The PDK used here is ASAP7 with modified .lib files: the timing, capacitance and power values were changed, while the .lef, .gds and wire RC files are unchanged. All results below are for the modified .lib, and differ from what the original PDK gives.

`config.mk`:
```
export PLATFORM = asap7
export DESIGN_NAME = preload_loader
export DESIGN_NICKNAME = d
export VERILOG_FILES = /design/src/rtl/preload_loader.sv
export SDC_FILE = /design/constraint.sdc
export NUM_CORES = 1
export LEC_CHECK = 0
export ABC_AREA = 1
export BC_NLDM_LIB_FILES = /design/modified/asap7sc7p5t_AO_RVT_FF_nldm_211120.lib /design/modified/asap7sc7p5t_INVBUF_RVT_FF_nldm_220122.lib /design/modified/asap7sc7p5t_OA_RVT_FF_nldm_211120.lib /design/modified/asap7sc7p5t_SIMPLE_RVT_FF_nldm_211120.lib /design/modified/asap7sc7p5t_SEQ_RVT_FF_nldm_220123.lib
export BUFFER_PORTS_ARGS = -buffer_cell BUFx2_ASAP7_75t_R
export CAP_MARGIN = 10
export CORE_MARGIN = 1.5
export CORE_UTILIZATION = 45
export CORNER = BC
export DETAILED_ROUTE_END_ITERATION = 8
export GPL_TIMING_DRIVEN = 0
export PLACE_DENSITY = 0.67
export REMOVE_ABC_BUFFERS = 1
export SETUP_SLACK_MARGIN = 50.0
export SLEW_MARGIN = 20
export SYNTH_ARGS = -nofsm -noshare
export SYNTH_HDL_FRONTEND = slang
export SYNTH_SLANG_ARGS = --single-unit
```
`constraint.sdc`:
```
# times in ps, capacitances in fF
create_clock -name i_clk -period 109 [get_ports i_clk]
set_input_delay 0 -clock i_clk [delete_from_list [all_inputs] [get_ports i_clk]]
set_output_delay 0 -clock i_clk [all_outputs]
set_load 10 [all_outputs]
```
`src/rtl/preload_loader.sv`:
```
// Assembles MSB-first host bytes into words and writes them to program memory; flag is 1 cycle after the 4th byte.
// Byte ready drops during the write cycle and stays low once loading finishes (run) or memory overflows (error).
module preload_loader #(
    parameter int               LEN               = 32,
    parameter int               NB_BYTE           = 8,
    parameter int               RAM_DEPTH_PROGRAM = 32,
    parameter int               NB_COUNT          = 6,
    parameter logic [LEN-1:0]   HALT_WORD         = 32'hffffffff,
    parameter int               TIMEOUT_CYCLES    = 1000,
    parameter int               NB_TIMEOUT        = 16
) (
    input  logic                i_clk,
    input  logic                i_rst,
    input  logic                i_byte_valid,
    input  logic [NB_BYTE-1:0]  i_byte,
    output logic                o_byte_ready,
    output logic                o_preload_flag,
    output logic [LEN-1:0]      o_preload_address,
    output logic [LEN-1:0]      o_preload_instruction,
    output logic                o_run,
    output logic                o_error,
    output logic                o_timeout,
    output logic [NB_COUNT-1:0] o_word_count
);

    localparam int NB_BYTES = LEN / NB_BYTE;
    localparam int NB_BCNT  = $clog2(NB_BYTES + 1);

    localparam logic [NB_BCNT-1:0]    LAST_BYTE = NB_BCNT'(NB_BYTES - 1);
    localparam logic [LEN-1:0]        LAST_ADDR = LEN'(RAM_DEPTH_PROGRAM - 1);
    // The counter fires on the edge where it would step onto TIMEOUT_CYCLES-1.
    localparam logic [NB_TIMEOUT-1:0] TO_FIRE   = NB_TIMEOUT'(TIMEOUT_CYCLES - 2);

    typedef enum logic [1:0] {LOAD, WRITE, DONE, ERROR} state_t;

    state_t                state;
    logic [NB_BCNT-1:0]    byte_cnt;
    logic [LEN-1:0]        addr;
    logic [LEN-1:0]        word;
    logic [NB_TIMEOUT-1:0] timeout_cnt;
    logic                  accept;
    logic [LEN-1:0]        next_word;

    assign accept    = i_byte_valid && o_byte_ready && (state == LOAD);
    assign next_word = {word[LEN-NB_BYTE-1:0], i_byte};

    always_ff @(posedge i_clk or negedge i_rst) begin
        if (!i_rst) begin
            state                 <= LOAD;
            byte_cnt              <= '0;
            addr                  <= '0;
            word                  <= '0;
            timeout_cnt           <= '0;
            o_byte_ready          <= 1'b1;
            o_preload_flag        <= 1'b0;
            o_preload_address     <= '0;
            o_preload_instruction <= '0;
            o_run                 <= 1'b0;
            o_error               <= 1'b0;
            o_timeout             <= 1'b0;
            o_word_count          <= '0;
        end else begin
            o_timeout <= 1'b0;
            case (state)
                LOAD: begin
                    if (accept) begin
                        word        <= next_word;
                        timeout_cnt <= '0;
                        if (byte_cnt == LAST_BYTE) begin
                            byte_cnt              <= '0;
                            state                 <= WRITE;
                            o_byte_ready          <= 1'b0;
                            o_preload_flag        <= 1'b1;
                            o_preload_address     <= addr;
                            o_preload_instruction <= next_word;
                        end else begin
                            byte_cnt <= byte_cnt + NB_BCNT'(1);
                        end
                    end else if (byte_cnt != '0) begin
                        if (timeout_cnt == TO_FIRE) begin
                            byte_cnt    <= '0;
                            word        <= '0;
                            timeout_cnt <= '0;
                            o_timeout   <= 1'b1;
                        end else begin
                            timeout_cnt <= timeout_cnt + NB_TIMEOUT'(1);
                        end
                    end
                end
                WRITE: begin
                    o_preload_flag <= 1'b0;
                    o_word_count   <= o_word_count + NB_COUNT'(1);
                    // A halt word at the last address still counts as a clean finish.
                    if (word == HALT_WORD) begin
                        state <= DONE;
                        o_run <= 1'b1;
                    end else if (addr == LAST_ADDR) begin
                        state   <= ERROR;
                        o_error <= 1'b1;
                    end else begin
                        addr         <= addr + LEN'(1);
                        state        <= LOAD;
                        o_byte_ready <= 1'b1;
                    end
                end
                DONE: begin
                    state <= DONE;
                end
                ERROR: begin
                    state <= ERROR;
                end
                default: begin
                    state <= ERROR;
                end
            endcase
        end
    end

endmodule

```
`asap7_excerpts/config.mk`:
```
# From asap7/config.mk (excerpt)
# A value set with ?= is a default, which the design's own settings replace.
export DONT_USE_CELLS          = *x1p*_ASAP7* *xp*_ASAP7*
export DONT_USE_CELLS          += SDF* ICG*
export MIN_ROUTING_LAYER       ?= M2
export MIN_CLK_ROUTING_LAYER   ?= M4
export MAX_ROUTING_LAYER       ?= M7
```
`asap7_excerpts/tech.lef`:
```
# From asap7/lef/asap7_tech_1x_201209.lef (excerpt)
LAYER M2
  TYPE ROUTING ;
  DIRECTION HORIZONTAL ;
  WIDTH 0.018 ;
  PITCH 0.045 0.036 ;
END M2
LAYER M3
  TYPE ROUTING ;
  DIRECTION VERTICAL ;
  PITCH 0.036 ;
  WIDTH 0.018 ;
END M3
LAYER M4
  TYPE ROUTING ;
  DIRECTION HORIZONTAL ;
  PITCH 0.048 ;
  WIDTH 0.024 ;
END M4
LAYER M5
  TYPE ROUTING ;
  DIRECTION VERTICAL ;
  PITCH 0.048 ;
  WIDTH 0.024 ;
END M5
LAYER M6
  TYPE ROUTING ;
  DIRECTION HORIZONTAL ;
  PITCH 0.064 ;
  WIDTH 0.032 ;
END M6
LAYER M7
  TYPE ROUTING ;
  DIRECTION VERTICAL ;
  PITCH 0.064 ;
  WIDTH 0.032 ;
  TYPE ROUTING ;
  DIRECTION VERTICAL ;
END M7
# From asap7/lef/asap7sc7p5t_28_R_1x_220121a.lef (excerpt)
SITE asap7sc7p5t
  CLASS CORE ;
  SIZE 0.054 BY 0.270 ;
END asap7sc7p5t
```
`asap7_excerpts/setRC.tcl`:
```
# From asap7/setRC.tcl (excerpt)
# Resistance in kohm and capacitance in fF, per um of wire. Final timing uses extracted values instead.
set_layer_rc -layer M2 -resistance 4.62311E-02 -capacitance 1.84542E-01
set_layer_rc -layer M3 -resistance 3.63251E-02 -capacitance 1.53955E-01
set_layer_rc -layer M4 -resistance 2.03083E-02 -capacitance 1.89434E-01
set_layer_rc -layer M5 -resistance 1.93005E-02 -capacitance 1.71593E-01
set_layer_rc -layer M6 -resistance 1.18619E-02 -capacitance 1.76146E-01
set_layer_rc -layer M7 -resistance 1.25311E-02 -capacitance 1.47030E-01
set_wire_rc -signal -resistance 3.23151E-02 -capacitance 1.73323E-01
set_wire_rc -clock -resistance 5.13971E-02 -capacitance 1.44549E-01
```
`asap7_excerpts/modified/cells.lib`:
```
/* Modified .lib (not the original ASAP7 values) */
/* An excerpt, not the whole library; the values are the modified ones that the flow read. It holds,
   for a selection of cell families, the type with the most instances after synthesis of run 1. Some
   cells of the worst setup path after synthesis of run 1 are included. Delay tables are given for
   some arcs of that path, cut to the rows and columns near its slews and loads. Further tables are
   examples, with their first few index points only. All files have the units and conditions of the
   first. Other cells, attributes and tables are omitted. */
/* /design/modified/asap7sc7p5t_AO_RVT_FF_nldm_211120.lib (modified) */
library (asap7sc7p5t_AO_RVT_FF_nldm_211120) {
  delay_model : table_lookup;
  capacitive_load_unit (1,ff);
  leakage_power_unit : "1pW";
  time_unit : "1ps";
  voltage_unit : "1V";
  nom_voltage : 0.77;
  lu_table_template (delay_template_7x7_x1) {
    variable_1 : input_net_transition;
    variable_2 : total_output_net_capacitance;
  }
  cell (AO21x1_ASAP7_75t_R) {
    area : 0.08748;
    leakage_power () {
      value : 101.699;
    }
    pin (Y) {
      direction : output;
      function : "(A1 * A2) + (B)";
      timing () {
        related_pin : "A1";
        timing_sense : positive_unate;
        timing_type : combinational;
        cell_rise (delay_template_7x7_x1) {
          index_1 ("5, 10");
          index_2 ("0.72, 1.44, 2.88");
          values ( \
            "7.87552, 9.32838, 11.9307", \
            "8.43629, 9.89152, 12.4904" \
          );
        }
      }
    }
    pin (A1) {
      direction : input;
      capacitance : 0.638608;
      rise_capacitance : 0.638608;
      fall_capacitance : 0.629945;
    }
    pin (A2) {
      direction : input;
      capacitance : 0.653198;
      rise_capacitance : 0.653198;
      fall_capacitance : 0.653021;
    }
    pin (B) {
      direction : input;
      capacitance : 0.653497;
      rise_capacitance : 0.645623;
      fall_capacitance : 0.653497;
    }
  }
}
/* /design/modified/asap7sc7p5t_INVBUF_RVT_FF_nldm_220122.lib (modified) */
library (asap7sc7p5t_INVBUF_RVT_FF_nldm_211120) {
  lu_table_template (delay_template_7x7_x1) {
    variable_1 : input_net_transition;
    variable_2 : total_output_net_capacitance;
  }
  cell (BUFx2_ASAP7_75t_R) {
    area : 0.0729;
    leakage_power () {
      value : 61.7548;
    }
    pin (Y) {
      direction : output;
      function : "A";
    }
    pin (A) {
      direction : input;
      capacitance : 0.444322;
      rise_capacitance : 0.444322;
      fall_capacitance : 0.444064;
    }
  }
  cell (BUFx4f_ASAP7_75t_R) {
    area : 0.11664;
    pin (Y) {
      direction : output;
      function : "A";
      timing () {
        related_pin : "A";
        timing_sense : positive_unate;
        timing_type : combinational;
        cell_fall (delay_template_7x7_x1) {
          index_1 ("10, 20");
          index_2 ("5.76, 11.52");
          values ( \
            "10.3526, 12.6885", \
            "12.2229, 14.5681" \
          );
        }
      }
    }
    pin (A) {
      direction : input;
      capacitance : 0.839261;
      rise_capacitance : 0.839261;
      fall_capacitance : 0.83883;
    }
  }
  cell (INVx1_ASAP7_75t_R) {
    area : 0.04374;
    leakage_power () {
      value : 47.9458;
    }
    pin (Y) {
      direction : output;
      function : "!A";
    }
    pin (A) {
      direction : input;
      capacitance : 0.492276;
      rise_capacitance : 0.492248;
      fall_capacitance : 0.492276;
    }
  }
  cell (INVx4_ASAP7_75t_R) {
    area : 0.08748;
    pin (Y) {
      direction : output;
      function : "!A";
      timing () {
        related_pin : "A";
        timing_sense : negative_unate;
        timing_type : combinational;
        cell_fall (delay_template_7x7_x1) {
          index_1 ("20, 40");
          index_2 ("2.88, 5.76, 11.52, 23.04");
          values ( \
            "6.34579, 8.8505, 12.7091, 18.8925", \
            "7.94008, 11.3237, 16.4732, 24.2202" \
          );
        }
      }
    }
    pin (A) {
      direction : input;
      capacitance : 1.86718;
      rise_capacitance : 1.86718;
      fall_capacitance : 1.86452;
    }
  }
}
/* /design/modified/asap7sc7p5t_OA_RVT_FF_nldm_211120.lib (modified) */
library (asap7sc7p5t_OA_RVT_FF_nldm_211120) {
  lu_table_template (delay_template_7x7_x1) {
    variable_1 : input_net_transition;
    variable_2 : total_output_net_capacitance;
  }
  power_lut_template (power_template_7x7_x1) {
    variable_1 : input_transition_time;
    variable_2 : total_output_net_capacitance;
  }
  cell (OAI21x1_ASAP7_75t_R) {
    area : 0.11664;
    leakage_power () {
      value : 66.8495;
    }
    pin (Y) {
      direction : output;
      function : "(!A1 * !A2) + (!B)";
      timing () {
        related_pin : "A2";
        timing_sense : negative_unate;
        timing_type : combinational;
        cell_rise (delay_template_7x7_x1) {
          index_1 ("5, 10");
          index_2 ("0.72, 1.44");
          values ( \
            "5.10707, 6.36527", \
            "5.89395, 7.17" \
          );
        }
      }
      internal_power () {
        related_pin : "B";
        when : "(!A1 * A2)";
        rise_power (power_template_7x7_x1) {
          index_1 ("5, 10, 20");
          index_2 ("0.72, 1.44, 2.88");
          values ( \
            "0.59628, 0.60781, 0.623846", \
            "0.582467, 0.589424, 0.604125", \
            "0.582632, 0.587912, 0.593413" \
          );
        }
      }
    }
    pin (A1) {
      direction : input;
      capacitance : 0.978976;
      rise_capacitance : 0.978976;
      fall_capacitance : 0.967687;
    }
    pin (A2) {
      direction : input;
      capacitance : 0.852347;
      rise_capacitance : 0.851312;
      fall_capacitance : 0.852347;
    }
    pin (B) {
      direction : input;
      capacitance : 1.08932;
      rise_capacitance : 1.08883;
      fall_capacitance : 1.08932;
    }
  }
}
/* /design/modified/asap7sc7p5t_SIMPLE_RVT_FF_nldm_211120.lib (modified) */
library (asap7sc7p5t_SIMPLE_RVT_FF_nldm_250407) {
  lu_table_template (delay_template_7x7) {
    variable_1 : input_net_transition;
    variable_2 : total_output_net_capacitance;
  }
  power_lut_template (power_template_7x7) {
    variable_1 : input_transition_time;
    variable_2 : total_output_net_capacitance;
  }
  cell (AND3x1_ASAP7_75t_R) {
    area : 0.08748;
    cell_leakage_power : 43.848;
    leakage_power () {
      value : 43.848;
    }
    pin (Y) {
      direction : output;
      function : "(A * B * C)";
      timing () {
        related_pin : "A";
        timing_sense : positive_unate;
        timing_type : combinational;
        cell_rise (delay_template_7x7) {
          index_1 ("5, 10, 20");
          index_2 ("0.72, 1.44, 2.88");
          values ( \
            "12.9879, 15.0987, 18.7031", \
            "14.0233, 16.1224, 19.7212", \
            "16.0757, 18.1859, 21.796" \
          );
        }
      }
    }
    pin (A) {
      direction : input;
      capacitance : 0.54879;
      rise_capacitance : 0.548034;
      fall_capacitance : 0.54879;
    }
    pin (B) {
      direction : input;
      capacitance : 0.514455;
      rise_capacitance : 0.514455;
      fall_capacitance : 0.505072;
    }
    pin (C) {
      direction : input;
      capacitance : 0.54215;
      rise_capacitance : 0.54215;
      fall_capacitance : 0.532122;
    }
  }
  cell (NAND2x1_ASAP7_75t_R) {
    area : 0.08748;
    cell_leakage_power : 98.5808;
    leakage_power () {
      value : 98.5808;
    }
    pin (Y) {
      direction : output;
      function : "(!A) + (!B)";
    }
    pin (A) {
      direction : input;
      capacitance : 0.938713;
      rise_capacitance : 0.938713;
      fall_capacitance : 0.90942;
    }
    pin (B) {
      direction : input;
      capacitance : 0.940078;
      rise_capacitance : 0.938678;
      fall_capacitance : 0.940078;
    }
  }
  cell (NAND3x2_ASAP7_75t_R) {
    area : 0.2916;
    pin (Y) {
      direction : output;
      function : "(!A) + (!B) + (!C)";
      timing () {
        related_pin : "B";
        timing_sense : negative_unate;
        timing_type : combinational;
        cell_rise (delay_template_7x7) {
          index_1 ("20, 40, 80");
          index_2 ("2.88, 5.76");
          values ( \
            "12.3341, 15.4071", \
            "16.2887, 20.1215", \
            "22.1036, 27.1106" \
          );
        }
      }
    }
    pin (A) {
      direction : input;
      capacitance : 2.51526;
      rise_capacitance : 2.50644;
      fall_capacitance : 2.51526;
    }
    pin (B) {
      direction : input;
      capacitance : 2.45422;
      rise_capacitance : 2.45422;
      fall_capacitance : 2.37612;
    }
    pin (C) {
      direction : input;
      capacitance : 2.27705;
      rise_capacitance : 2.27705;
      fall_capacitance : 2.19243;
    }
  }
  cell (NOR2x1_ASAP7_75t_R) {
    area : 0.08748;
    cell_leakage_power : 63.7633;
    leakage_power () {
      value : 63.7633;
    }
    pin (Y) {
      direction : output;
      function : "(!A * !B)";
      timing () {
        related_pin : "B";
        timing_sense : negative_unate;
        timing_type : combinational;
        cell_rise (delay_template_7x7) {
          index_1 ("10, 20");
          index_2 ("2.88, 5.76");
          values ( \
            "7.15268, 11.1791", \
            "8.83894, 12.8854" \
          );
        }
      }
      internal_power () {
        related_pin : "B";
        rise_power (power_template_7x7) {
          index_1 ("5, 10");
          index_2 ("0.72, 1.44");
          values ( \
            "0.611916, 0.626057", \
            "0.596193, 0.607921" \
          );
        }
      }
    }
    pin (A) {
      direction : input;
      capacitance : 0.882446;
      rise_capacitance : 0.852728;
      fall_capacitance : 0.882446;
    }
    pin (B) {
      direction : input;
      capacitance : 0.894394;
      rise_capacitance : 0.894394;
      fall_capacitance : 0.892806;
    }
  }
  cell (OR4x1_ASAP7_75t_R) {
    area : 0.10206;
    cell_leakage_power : 103.801;
    leakage_power () {
      value : 103.801;
    }
    pin (Y) {
      direction : output;
      function : "(A) + (B) + (C) + (D)";
      timing () {
        related_pin : "A";
        timing_sense : positive_unate;
        timing_type : combinational;
        cell_rise (delay_template_7x7) {
          index_1 ("5, 10");
          index_2 ("0.72, 1.44");
          values ( \
            "9.26357, 11.1763", \
            "10.5872, 12.5022" \
          );
        }
      }
    }
    pin (A) {
      direction : input;
      capacitance : 0.65693;
      rise_capacitance : 0.65693;
      fall_capacitance : 0.65538;
    }
    pin (B) {
      direction : input;
      capacitance : 0.613645;
      rise_capacitance : 0.602144;
      fall_capacitance : 0.613645;
    }
    pin (C) {
      direction : input;
      capacitance : 0.612334;
      rise_capacitance : 0.599666;
      fall_capacitance : 0.612334;
    }
    pin (D) {
      direction : input;
      capacitance : 0.630443;
      rise_capacitance : 0.61667;
      fall_capacitance : 0.630443;
    }
  }
  cell (TIEHIx1_ASAP7_75t_R) {
    area : 0.04374;
    cell_leakage_power : 0.830252;
    leakage_power () {
      value : 0.830252;
    }
    pin (H) {
      direction : output;
      function : "1";
    }
  }
  cell (XOR2x2_ASAP7_75t_R) {
    area : 0.16038;
    cell_leakage_power : 126.176;
    leakage_power () {
      value : 126.176;
    }
    pin (Y) {
      direction : output;
      function : "(A * !B) + (!A * B)";
      timing () {
        related_pin : "A";
        timing_sense : non_unate;
        timing_type : combinational;
        cell_rise (delay_template_7x7) {
          index_1 ("5, 10, 20");
          index_2 ("1.44, 2.88");
          values ( \
            "19.9503, 22.183", \
            "21.2175, 23.4539", \
            "23.4215, 25.6597" \
          );
        }
      }
    }
    pin (A) {
      direction : input;
      capacitance : 0.85641;
      rise_capacitance : 0.790098;
      fall_capacitance : 0.85641;
    }
    pin (B) {
      direction : input;
      capacitance : 0.930296;
      rise_capacitance : 0.930296;
      fall_capacitance : 0.924672;
    }
  }
}
/* /design/modified/asap7sc7p5t_SEQ_RVT_FF_nldm_220123.lib (modified) */
library (asap7sc7p5t_SEQ_RVT_FF_nldm_220123) {
  lu_table_template (delay_template_7x7) {
    variable_1 : input_net_transition;
    variable_2 : total_output_net_capacitance;
  }
  power_lut_template (passive_power_template_7x1) {
    variable_1 : input_transition_time;
  }
  cell (DFFASRHQNx1_ASAP7_75t_R) {
    area : 0.37908;
    leakage_power () {
      value : 261.219;
    }
    pin (QN) {
      direction : output;
      function : "IQN";
      timing () {
        related_pin : "CLK";
        timing_sense : non_unate;
        timing_type : rising_edge;
        cell_rise (delay_template_7x7) {
          index_1 ("5, 10, 20");
          index_2 ("0.72, 1.44");
          values ( \
            "22.9052, 25.095", \
            "23.8446, 26.0406", \
            "25.5234, 27.7197" \
          );
        }
      }
    }
    pin (CLK) {
      direction : input;
      capacitance : 0.427679;
      rise_capacitance : 0.427679;
      fall_capacitance : 0.427514;
      internal_power () {
        when : "(!D * !RESETN * !SETN * !QN)";
        rise_power (passive_power_template_7x1) {
          index_1 ("5, 10");
          values ( \
            "0.36126, 0.356033" \
          );
        }
      }
    }
    pin (D) {
      direction : input;
      capacitance : 0.529915;
      rise_capacitance : 0.529915;
      fall_capacitance : 0.527434;
    }
    pin (RESETN) {
      direction : input;
      capacitance : 0.682473;
      rise_capacitance : 0.682473;
      fall_capacitance : 0.680258;
    }
    pin (SETN) {
      direction : input;
      capacitance : 0.989791;
      rise_capacitance : 0.987793;
      fall_capacitance : 0.989791;
    }
    ff (IQN,IQNN) {
      clear : "!SETN";
      clocked_on : "CLK";
      next_state : "!D";
      preset : "!RESETN";
    }
  }
}
```
# results with the modified .lib
### Use of the excerpt's cells after synthesis of run 1

Instances and area
* NOR2x1: count 194, total area 16.971 um^2
* DFFASRHQNx1: count 160, total area 60.653 um^2
* INVx1: count 153, total area 6.692 um^2
* NAND2x1: count 76, total area 6.648 um^2
* AO21x1: count 71, total area 6.211 um^2
* OAI21x1: count 69, total area 8.048 um^2
* BUFx2: count 30, total area 2.187 um^2
* XOR2x2: count 28, total area 4.491 um^2
* AND3x1: count 8, total area 0.700 um^2
* BUFx4f: count 4, total area 0.467 um^2
* NAND3x2: count 1, total area 0.292 um^2
* OR4x1: count 1, total area 0.102 um^2
* INVx4: count 1, total area 0.087 um^2
* TIEHIx1: count 1, total area 0.044 um^2
* types not in the excerpt (15): count 115, total area 15.134 um^2
* total: count 912, total area 128.727 um^2

### Worst setup path after synthesis of run 1, arc by arc

OpenSTA, ideal clock, no wires.

* path kind: reg2reg
* launch clock arrival: 0.0 ps

Arc by arc
* DFFASRHQNx1: timing arc CLK->QN, edge in and out rise->rise, input slew 0.0 ps, fanout 1, output load 0.49 fF, cell delay 21.3 ps
* INVx1: timing arc A->Y, edge in and out rise->fall, input slew 7.4 ps, fanout 3, output load 12.89 fF, cell delay 29.9 ps
* NAND3x2: timing arc B->Y, edge in and out fall->rise, input slew 57.0 ps, fanout 5, output load 4.33 fF, cell delay 21.0 ps
* INVx4: timing arc A->Y, edge in and out rise->fall, input slew 22.9 ps, fanout 9, output load 9.35 fF, cell delay 11.7 ps
* NOR2x1: timing arc B->Y, edge in and out fall->rise, input slew 14.9 ps, fanout 7, output load 5.72 fF, cell delay 11.9 ps
* NOR2x2: timing arc A->Y, edge in and out rise->fall, input slew 19.8 ps, fanout 9, output load 8.25 fF, cell delay 10.7 ps
* BUFx4f: timing arc A->Y, edge in and out fall->fall, input slew 14.3 ps, fanout 10, output load 9.54 fF, cell delay 12.7 ps
* OAI21x1: timing arc A2->Y, edge in and out fall->rise, input slew 9.4 ps, fanout 1, output load 0.53 fF, cell delay 5.5 ps

* arrival: 124.7 ps
* required time: 99.8 ps
* setup slack: -24.8 ps

# results with the modified .lib
==> flow_metrics.py, run 1 <==
metrics = {
    "sta": {
        "setup_slack_ps": -10.39,
        "clock_skew_ps": 3.720,
        "finalSetupViolCount": 149,
        "period_share": 1.095,
        "hold_viol_final": 0,
        "report.final.slew_viol_count": 0,
        "relSlewSlack": 0.4700,
        "rsz0062_at_grt": "true",
        "tightestPinTransition_ps": 169.6,
        "period_needed_ps": 119.4,
        "fmax_mhz": 8376,
    },
    "yosys": {
        "synth_top_area_share": 0.4712,
        "syn_area_sq_um": 128.7,
        "syn_area_per_cell_sq_um": 0.1411,
        "synth_cells": 912,
        "ys_ff_latch": 160,
        "yosys_warnings": 1,
        "synth.distinct_cells": 29,
        "yosys-top-cells-area": "DFFASRHQNx1 (47%), NOR2x1 (13%), OAI21x1 (6.3%)",
        "ys_seq_area_frac": 0.4712,
        "synth_top_area_cell": "DFFASRHQNx1",
    },
    "power_and_ir_drop": {
        "vdd_ir_drop_max_mv": 15.86,
        "powerDensity_nw_per_um2": 23230,
        "finalPower_uw": 4454,
        "p_leak_uw": 0.1366,
    },
    "setup_path": {
        "slowest_delay_ps": 31,
        "crit_top_cell": "NAND2x2",
        "required_ps": 134,
        "cp_cell_sequence": "NAND2x2, INVx4, NAND3x2, INVx6, NAND2x2, BUFx6f, BUFx10, AO21x1",
        "end_kind": "register",
        "r2r_start": "state[0]$_DFFE_PN0P_",
        "crit_fanout": 11,
        "reg2reg_depth": 8,
        "r2r_slack_ps": -10,
        "arrival_ps": 144,
        "path_delay_family": "buffers and inverters",
        "critPathLaunchType": "register",
        "r2r_end": "o_preload_instruction[6]$_DFFE_PN0P_",
        "crit_type": "register to register",
        "worst-path-buf-inv": 4,
        "slowest_stage": "DFFASRHQNx1",
    },
    "clocking": {
        "cts_buffers": 17,
        "clock_latency_ps": 35,
        "path_clk_slew_ps": 8,
        "clockRootBuffer": "BUFx4",
        "cts.sinks": 160,
        "htreeDepth": 4,
        "clk_path_buf_depth": 2,
        "tritoncts": "built",
    },
    "routing": {
        "drt_iter0_markers": 211,
        "vias": 9910,
        "wl_m2_mm": 1.093,
        "ant_nets": 0,
        "viasPerCell": 6.209,
        "drc": 0,
        "wl_per_cell_um": 1.909,
        "wl_mm": 3.047,
        "dr.pass1.iters": 4,
        "m4_length_um": 291,
        "wl_m3_mm": 1.581,
    },
    "worst_hold_path": {
        "hold_class": "primary input to register",
        "holdPathStages": 7,
        "min-delay-start": "i_byte[1]",
        "holdPathEnd": "word[1]$_DFFE_PN0P_",
    },
    "placement": {
        "place.gp.congestion": 0.5401,
        "hpwl_mm": 1.552,
        "dpl.cell_count": 1232,
        "io_buffer_count": 85,
        "placed_area_sq_um": 142.4,
    },
    "cells_and_area": {
        "final_util": 0.6797,
        "finalNonFillerCells": 1596,
        "area_delta_synth_final_pct": 48.92,
        "final_area_sq_um": 191.7,
        "layout-drive-gt1-share": 0.4246,
        "fin_nets": 1470,
        "layout_common_cells": "BUFx3 (224), NOR2x1 (180), DFFASRHQNx1 (160), TIEHIx1 (160), BUFx6f (121)",
        "fillers": 1300,
        "diodes": 0,
        "final_common_cell": "BUFx3",
    },
    "floorplanning": {
        "design.die.area_sq_um": 396.5,
        "start_util": 0.4564,
        "fp.dieH_um": 19.91,
        "core_sq_um": 282.0,
        "ios": 86,
        "rows": 62,
        "die_x_um": 19.91,
    },
    "global_routing": {
        "grt_start_max_net_pins": 68,
        "grt_usage": 0.08940,
        "grt_first_pass_wirelength_mm": 4.532,
        "grt_pass1_vias": 8986,
        "gr-total-overflow": 0,
    },
    "run": {
        "drv_cap": 0,
    },
    "status": {
        "violations": "setup timing",
        "status": "finished, violations left",
    },
}
through the flow:
stage               setup TNS [ps]  setup WS [ps]  hold slack (ps)
detailed placement          -19634         -164.5            6.760
global placement            -29502         -268.4            11.11
CTS                         -561.5         -6.160           -2.301
global route                 -1483         -12.74           0.9308
floorplan                   -21479         -207.4           -15.99
finish                      -984.0         -10.39            2.491
cells by family after synthesis:
logic type | synth area share
compound gates | 0.1671
xor+xnor | 0.03613
buf+inv | 0.09140
flops | 0.4712
other cells | 0.0003398
simple gates | 0.2339
how the worst max path moves through the flow:
stage                         startpoint                               endpoint  slack (ps)  cells past startpoint
floorplan           state[0]$_DFFE_PN0P_               o_byte_ready$_DFFE_PN1P_        -207                      6
global placement    state[0]$_DFFE_PN0P_  o_preload_instruction[26]$_DFFE_PN0P_        -268                      6
detailed placement  state[0]$_DFFE_PN0P_  o_preload_instruction[18]$_DFFE_PN0P_        -164                      7
CTS                 state[0]$_DFFE_PN0P_                    word[9]$_DFFE_PN0P_          -6                      9
global route        state[0]$_DFFE_PN0P_      o_preload_address[11]$_DFFE_PN0P_         -13                      8
finish              state[0]$_DFFE_PN0P_   o_preload_instruction[6]$_DFFE_PN0P_         -10                      8
power by group:
| part | total, uW | switching [uW] | internal, uW |
|---|---|---|---|
| registers | 1530 | 0 | 1530 |
| logic | 172 | 103 | 68.9 |
| clock network | 2760 | 837 | 1920 |
sequential cells by signal (all words and copies together) (netlist names), 2 cells and up:
name,flops
addr,32
byte_cnt,3
o_preload_address,32
o_preload_instruction,32
o_word_count,6
state,2
timeout_cnt,16
word,32
area by class of cell:
cell class / instances / area (sq um) / share of cell area
multi-input combinational: 547 / 59.49 / 0.3103
tap: 124 / 3.616 / 0.01886
timing repair buffer: 412 / 45.10 / 0.2352
timing repair inverter: 3 / 0.4374 / 0.002282
clock buffer: 21 / 4.389 / 0.02289
inverter: 158 / 8.617 / 0.04495
tie: 160 / 6.998 / 0.03651
sequential: 160 / 60.65 / 0.3164
clock inverter: 11 / 2.406 / 0.01255
metal layers:
metal / GRT usage / part of all wire
M3: 0.1876 / 0.52
M4: 0.02212 / 0.096
M7: 0 / 0
M2: 0.2056 / 0.36
M5: 0.01983 / 0.027
M6: 0 / 0
cell usage after synthesis (all sizes together):
cell,count
NOR3,19
OA21,7
BUF,53
AOI211,1
AOI21,11
OR4,1
NOR2,195
TIEHI,1
NAND2,77
INV,158
OAI22,33
NAND3,10
XOR2,28
DFFASRHQN,160
AO22,2
XNOR2,1
AO21,71
OAI21,69
AND2,7
AND3,8
timing repair:
item                       CTS  global route
resized for setup          295            85
hold endpoints to repair   163            30
setup buffers              195            73
cloned                      17             4
setup endpoints to repair  235           287
pin swaps                   97            48
hold buffers                41             2
tightest hold or removal path, cell delays in order:
cell and delay (ps):
BUFx2 7, BUFx2 7, BUFx2 7, BUFx2 7, INVx1 4, BUFx2 8, OAI22x1 4
(Power assumes the default switching activity.)
==> run 2, diff against run 1 <==
--- a/config.mk
+++ b/config.mk
@@ -5,7 +5,6 @@
 export SDC_FILE = /design/constraint.sdc
 export NUM_CORES = 1
 export LEC_CHECK = 0
-export ABC_AREA = 1
 export BC_NLDM_LIB_FILES = /design/modified/asap7sc7p5t_AO_RVT_FF_nldm_211120.lib /design/modified/asap7sc7p5t_INVBUF_RVT_FF_nldm_220122.lib /design/modified/asap7sc7p5t_OA_RVT_FF_nldm_211120.lib /design/modified/asap7sc7p5t_SIMPLE_RVT_FF_nldm_211120.lib /design/modified/asap7sc7p5t_SEQ_RVT_FF_nldm_220123.lib
 export BUFFER_PORTS_ARGS = -buffer_cell BUFx2_ASAP7_75t_R
 export CAP_MARGIN = 10
@@ -14,7 +13,7 @@
 export CORNER = BC
 export DETAILED_ROUTE_END_ITERATION = 8
 export GPL_TIMING_DRIVEN = 0
-export PLACE_DENSITY = 0.67
+export PLACE_DENSITY = 0.68
 export REMOVE_ABC_BUFFERS = 1
 export SETUP_SLACK_MARGIN = 50.0
 export SLEW_MARGIN = 20
# results with the modified .lib
==> run 2 against run 1 <==
Compared with the run above: fmax is 36% lower; power rose to 3.6 times the previous value; clock skew is 0.16 ps higher; synthesized area fell by 17%; final area is 13% lower; wire length is 8.7% lower; largest cell class unchanged; clock power about the same; die area shrank 15%; the flow finishes with violations (hold timing, setup timing); register-to-register slack lost 68 ps.
==> flow_metrics.py, run 2 <==
metrics = {
    "status": {
        "status": "finished, violations left",
        "violations": "hold timing, setup timing",
    },
    "setup_path": {
        "required_ps": 133,
        "crit_type": "register to register",
        "r2r_start": "addr[3]$_DFFE_PN0P_",
        "critPathLaunchType": "register",
        "r2r_slack_ps": -78,
        "arrival_ps": 211,
        "end_kind": "register",
        "crit_fanout": 3,
        "crit_start": "addr[3]$_DFFE_PN0P_",
    },
    "yosys": {
        "synth_top_area_share": 0.5711,
        "yosys-top-cells-area": "DFFASRHQNx1 (57%), OA21x2 (6.2%), NAND2x1 (5.5%)",
        "yosysMostFrequentCell": "DFFASRHQNx1",
        "ys_top_cells_by_count": "DFFASRHQNx1 (160), INVx1 (94), NAND2x1 (67), OA21x2 (65), BUFx2 (40)",
        "synth_top_area_cell": "DFFASRHQNx1",
        "syn_area_per_cell_sq_um": 0.1609,
        "synthArstFlopShare": 1.000,
        "yosys_warnings": 1,
        "ys_ff_latch": 160,
        "syn_area_sq_um": 106.2,
        "synthFlopType": "DFFASRHQNx1",
        "synth_cells": 660,
        "synth.distinct_cells": 28,
        "ys_seq_area_frac": 0.5711,
    },
    "sta": {
        "hold_viol_final": 5,
        "period_needed_ps": 187.1,
        "holdWs_ps": -0.5370,
        "relSlewSlack": 0.5307,
        "tightestPinTransition_ps": 150.2,
        "fmax_mhz": 5344,
        "period_share": 1.717,
        "finalSetupViolCount": 158,
        "rsz0062_at_grt": "true",
        "report.final.slew_viol_count": 0,
        "setup_slack_ps": -78.12,
        "clock_skew_ps": 3.883,
    },
    "routing": {
        "drc": 0,
        "vias": 8530,
        "m4_length_um": 326,
        "drt_iter0_markers": 195,
        "ant_nets": 0,
        "wl_per_cell_um": 2.140,
        "dr.pass1.iters": 4,
        "wl_mm": 2.782,
        "viasPerCell": 6.562,
        "wl_m3_mm": 1.428,
        "wl_m2_um": 942,
    },
    "global_routing": {
        "grt_pass1_vias": 7046,
        "gr-total-overflow": 0,
        "grt_most_used_layer": "M2",
        "grt_usage": 0.08641,
        "globalRoutem4Util": 0.02236,
        "grt_first_pass_wirelength_mm": 3.764,
        "grtUsagem3": 0.1751,
        "grt_start_max_net_pins": 86,
        "gr-usage-m2": 0.2042,
    },
    "clocking": {
        "hold_buffers": 40,
        "clockRootBuffer": "BUFx4",
        "clock_latency_ps": 35,
        "cts.sinks": 160,
        "path_clk_slew_ps": 9,
        "tritoncts": "built",
        "clk_path_buf_depth": 2,
        "cts_buffers": 17,
        "htreeDepth": 4,
    },
    "cells_and_area": {
        "area_delta_synth_final_pct": 57.72,
        "fillers": 946,
        "layout-drive-gt1-share": 0.5446,
        "diodes": 0,
        "fin_nets": 1186,
        "layout_common_cells": "BUFx3 (181), DFFASRHQNx1 (160), TIEHIx1 (160)",
        "finalNonFillerCells": 1300,
        "final_util": 0.7223,
        "final_common_cell": "BUFx3",
    },
    "placement": {
        "hpwl_mm": 1.259,
        "place.gp.congestion": 0.5271,
        "io_buffer_count": 85,
        "dpl.cell_count": 975,
    },
    "power_and_ir_drop": {
        "powerDensity_nw_per_um2": 95470,
        "seqPwrFrac": 0.232,
        "clkPwrFrac": 0.175,
        "p_switching_uw": 5069,
        "p_leak_uw": 0.09873,
        "comb_power_share": 0.594,
        "p_int_uw": 10920,
        "vdd_ir_drop_max_mv": 48.03,
        "netSwitchingFraction": 0.3170,
    },
    "floorplanning": {
        "core_sq_um": 231.9,
        "fp.dieH_um": 18.36,
        "ios": 86,
        "die_x_um": 18.36,
        "design.die.area_sq_um": 337.2,
        "start_util": 0.4580,
        "rows": 56,
    },
    "worst_hold_path": {
        "hold_class": "primary input to register",
        "min-delay-start": "i_byte_valid",
    },
    "run": {
        "drv_cap": 0,
    },
}
==> run 2: cell types whose count changed in the layout (fill, tap and decap cells not counted), moves of 11 or more <==
cell / previous run / this run
NOR2x1: 180 / 12
AO21x1: 70 / 11
OA21x2: 7 / 65
OAI21x1: 69 / 14
INVx1: 62 / 18
BUFx3: 224 / 181
OR4x1: 1 / 24
OR3x1: 0 / 20
NOR3x1: 18 / 1
NOR2x2: 16 / 1
INVx2: 86 / 72
AND3x1: 8 / 21
NAND2x1: 64 / 53
==> run 2: routing by layer <==
metal / up-vias / share of wire
M2: 4729 / 0.34
M5: 0 / 0.031
M4: 99 / 0.12
M3: 651 / 0.51
M6: 0 / 0
M7: - / 0
M1: 3051 / -
==> run 2: cell type report <==
type,count,area (sq um),area share
tap,112,3.266,0.01950
clock buffer,19,4.243,0.02533
sequential,160,60.65,0.3621
tie,160,6.998,0.04178
timing repair buffer,375,42.69,0.2549
inverter,94,5.293,0.03160
multi-input combinational,367,41.01,0.2449
clock inverter,13,3.339,0.01993
==> run 2: repair_timing <==
item / CTS / global route
setup endpoints to repair: 235 / 235
hold endpoints to repair: 93 / 8
cloned: 16 / 6
setup buffers: 136 / 95
pin swaps: 81 / 84
gates resized for setup: 176 / 216
==> run 2: final timing paths <==
path,end,depth (start not counted)
max in group asynchronous,addr[16]$_DFFE_PN0P_,7
hold / removal,word[5]$_DFFE_PN0P_,4
setup reg to reg,addr[31]$_DFFE_PN0P_,7
setup / recovery,addr[31]$_DFFE_PN0P_,7
hold reg to reg,word[24]$_DFFE_PN0P_,1
min in group asynchronous,word[19]$_DFFE_PN0P_,7
==> run 2: worst max-delay path: stages (launching register included) <==
cell and delay, ps:
DFFASRHQNx1 26, OR5x1 33, OR3x1 23, BUFx3 10, OR3x1 18, OR3x2 24, OR4x1 22, XOR2x2 21
==> run 2: power by group through the flow <==
| stage | Combinational, uW | Clock, uW | Sequential [uW] |
|---|---|---|---|
| CTS | 7370 | 2790 | 3630 |
| global route | 9700 | 2870 | 3740 |
| floorplan | 4040 | 0 | 3780 |
| global placement | 5110 | 0 | 3870 |
| finish | 9490 | 2790 | 3710 |
| detailed placement | 5100 | 0 | 3880 |
==> run 2: kinds of logic after synthesis <==
kind of cell | after synthesis | share of synthesized area
buf+inv | 138 | 0.07002
xor+xnor | 28 | 0.04228
compound gates | 134 | 0.1424
other cells | 1 | 0.0004119
simple gates | 199 | 0.1738
flops | 160 | 0.5711
==> run 2: metrics by stage <==
| stage | area (sq um) | setup slack, ps | power (uW) | TNS [ps] |
|---|---|---|---|---|
| global route | 167.5 | -79.87 | 16310 | -6279 |
| global placement | 119.3 | -171.8 | 8987 | -16317 |
| CTS | 151.2 | -76.35 | 13790 | -5045 |
| finish | 167.5 | -78.12 | 15990 | -5913 |
| floorplan | 109.8 | -158.1 | 7824 | -14253 |
| detailed placement | 120.3 | -138.0 | 8978 | -11875 |
==> run 3, diff against run 2 <==
--- a/config.mk
+++ b/config.mk
@@ -6,14 +6,13 @@
 export NUM_CORES = 1
 export LEC_CHECK = 0
 export BC_NLDM_LIB_FILES = /design/modified/asap7sc7p5t_AO_RVT_FF_nldm_211120.lib /design/modified/asap7sc7p5t_INVBUF_RVT_FF_nldm_220122.lib /design/modified/asap7sc7p5t_OA_RVT_FF_nldm_211120.lib /design/modified/asap7sc7p5t_SIMPLE_RVT_FF_nldm_211120.lib /design/modified/asap7sc7p5t_SEQ_RVT_FF_nldm_220123.lib
-export BUFFER_PORTS_ARGS = -buffer_cell BUFx2_ASAP7_75t_R
 export CAP_MARGIN = 10
 export CORE_MARGIN = 1.5
 export CORE_UTILIZATION = 45
 export CORNER = BC
 export DETAILED_ROUTE_END_ITERATION = 8
+export DONT_BUFFER_PORTS = 1
 export GPL_TIMING_DRIVEN = 0
-export PLACE_DENSITY = 0.68
 export REMOVE_ABC_BUFFERS = 1
 export SETUP_SLACK_MARGIN = 50.0
 export SLEW_MARGIN = 20
==> constraint.sdc (replaced) <==
# times in ps, capacitances in fF
create_clock -name i_clk -period 109 [get_ports i_clk]
set_input_delay 21.8 -clock i_clk [delete_from_list [all_inputs] [get_ports i_clk]]
set_output_delay 21.8 -clock i_clk [all_outputs]
set_load 10 [all_outputs]
# results with the modified .lib
==> run 3 against run 2 <==
Compared with the run above: the flow still finishes with violations (hold timing, setup timing); first-iteration DRC count decreased by 26%; combinational power decreased by 32%; core utilization fell by 7.9 points; wire length decreased by 13%.
==> flow_metrics.py, run 3 (synthesized netlist as in run 2, its figures left out) <==
metrics = {
    "clocking": {
        "clock_latency_ps": 35,
        "clk_path_buf_depth": 2,
        "clockRootBuffer": "BUFx4",
        "cts_buffers": 17,
        "tritoncts": "built",
        "path_clk_slew_ps": 7,
        "htreeDepth": 4,
        "cts.sinks": 160,
    },
    "sta": {
        "holdWs_ps": -5.280,
        "fmax_mhz": 5299,
        "clock_skew_ps": 3.516,
        "hold_viol_final": 5,
        "period_needed_ps": 188.7,
        "rsz0062_at_grt": "true",
        "relSlewSlack": 0.1262,
        "setup_slack_ps": -79.73,
        "report.final.slew_viol_count": 0,
        "period_share": 1.731,
        "tightestPinTransition_ps": 279.6,
        "finalSetupViolCount": 157,
    },
    "setup_path": {
        "cp_cell_sequence": "OR5x1, OR3x1, OR4x1, OR3x2, OR4x1, XOR2x2",
        "arrival_ps": 213,
        "worst-path-buf-inv": 0,
        "required_ps": 133,
        "crit_fanout": 4,
        "path_delay_family": "simple AND/OR/NAND/NOR gates",
        "critPathLaunchType": "register",
        "slowest_stage": "DFFASRHQNx1",
        "crit_type": "register to register",
        "crit_top_cell": "OR4x1",
        "end_kind": "register",
        "slowest_delay_ps": 31,
    },
    "placement": {
        "place.gp.congestion": 0.5340,
        "io_buffer_count": 0,
        "hpwl_mm": 1.287,
        "placed_area_sq_um": 113.7,
        "dpl.cell_count": 889,
    },
    "cells_and_area": {
        "final_util": 0.6431,
        "layout-drive-gt1-share": 0.4632,
        "diodes": 0,
        "layout_common_cells": "DFFASRHQNx1 (160), TIEHIx1 (160), BUFx3 (134)",
        "area_delta_synth_final_pct": 40.42,
        "final_area_sq_um": 149.1,
        "fillers": 1077,
        "fin_nets": 1017,
        "finalNonFillerCells": 1131,
    },
    "run": {
        "drv_cap": 0,
    },
    "routing": {
        "viasPerCell": 6.776,
        "ant_nets": 0,
        "wl_mm": 2.417,
        "dr.pass1.iters": 4,
        "drt_iter0_markers": 144,
        "drc": 0,
        "vias": 7664,
        "wl_per_cell_um": 2.137,
    },
    "global_routing": {
        "grt_usage": 0.07798,
        "gr-total-overflow": 0,
        "grt_pass1_vias": 6645,
        "grt_first_pass_wirelength_mm": 3.458,
        "grt_start_max_net_pins": 161,
    },
    "floorplanning": {
        "rows": 56,
        "ios": 86,
        "die_x_um": 18.36,
        "design.die.area_sq_um": 337.2,
        "start_util": 0.4580,
        "fp.dieH_um": 18.36,
        "core_sq_um": 231.9,
    },
    "power_and_ir_drop": {
        "p_leak_uw": 0.08960,
        "powerDensity_nw_per_um2": 87720,
        "finalPower_uw": 13080,
        "vdd_ir_drop_max_mv": 31.03,
    },
    "worst_hold_path": {
        "hold_class": "primary input to asynchronous set/reset pin",
    },
    "status": {
        "violations": "hold timing, setup timing",
        "status": "finished, violations left",
    },
}
==> run 3: changes by cell type in the layout (fill, tap and decap cells not counted), moves of 3 or more <==
cell / before / now
INVx2: 72 / 0
BUFx3: 181 / 134
INVx4: 2 / 79
AO22x2: 8 / 3
AO22x1: 0 / 5
NAND2x1: 53 / 56
INVx3: 4 / 1
BUFx2: 49 / 17
NAND2x2: 16 / 11
BUFx6f: 123 / 38
==> run 3: layout make-up <==
| type | count | area [sq um] | area share |
|---|---|---|---|
| tie | 160 | 6.998 | 0.04693 |
| clock inverter | 12 | 2.493 | 0.01672 |
| sequential | 160 | 60.65 | 0.4067 |
| inverter | 94 | 7.494 | 0.05025 |
| multi-input combinational | 365 | 40.71 | 0.2730 |
| tap | 112 | 3.266 | 0.02190 |
| clock buffer | 20 | 4.359 | 0.02923 |
| timing repair buffer | 208 | 23.15 | 0.1553 |
==> run 3: what timing repair did <==
item	4_1_cts	5_1_grt
endpoints found under the hold margin	175	53
setup endpoints to repair	235	235
resized for setup	281	74
setup buffers	129	43
gates cloned	5	16
hold buffers	16	1
pin swaps	89	34
==> run 3: final timing paths <==
| check | startpoint | endpoint | slack (ps) | cells past startpoint |
|---|---|---|---|---|
| setup / recovery | addr[19]$_DFFE_PN0P_ | addr[30]$_DFFE_PN0P_ | -80 | 6 |
| hold / removal | i_rst | o_preload_address[19]$_DFFE_PN0P_ | -5 | 0 |
| setup reg to reg | addr[19]$_DFFE_PN0P_ | addr[30]$_DFFE_PN0P_ | -80 | 6 |
| hold reg to reg | word[24]$_DFFE_PN0P_ | word[24]$_DFFE_PN0P_ | 23 | 1 |
| max in group asynchronous | i_rst | o_preload_instruction[15]$_DFFE_PN0P_ | 45 | 0 |
| min in group i_clk | i_byte[7] | word[7]$_DFFE_PN0P_ | 4 | 3 |
==> run 3: metrics by stage <==
step	worst slack [ps]	TNS [ps]
after detailed placement	-138.2	-13892
final	-79.73	-5598
after global placement	-196.8	-17749
after CTS	-81.62	-5009
after floorplan	-158.1	-14253
after global routing	-82.80	-5985
==> run 3: power breakdown <==
group	leakage [uW]	total, uW	switching, uW	internal, uW
Sequential	0.0243	3860	544	3320
Clock	0.00445	2740	822	1920
Combinational	0.0608	6480	3360	3120
Total	0.0896	13100	4730	8350
==> run 3: metal layers <==
metal  up-vias  routed length [um]  track usage
M7           -                   0            0
M6           0                   0            0
M5           0                  69      0.01833
M4          67                 269      0.02636
M3         525                1165       0.1504
M2        4361                 914       0.1892
M1        2711                   -            -
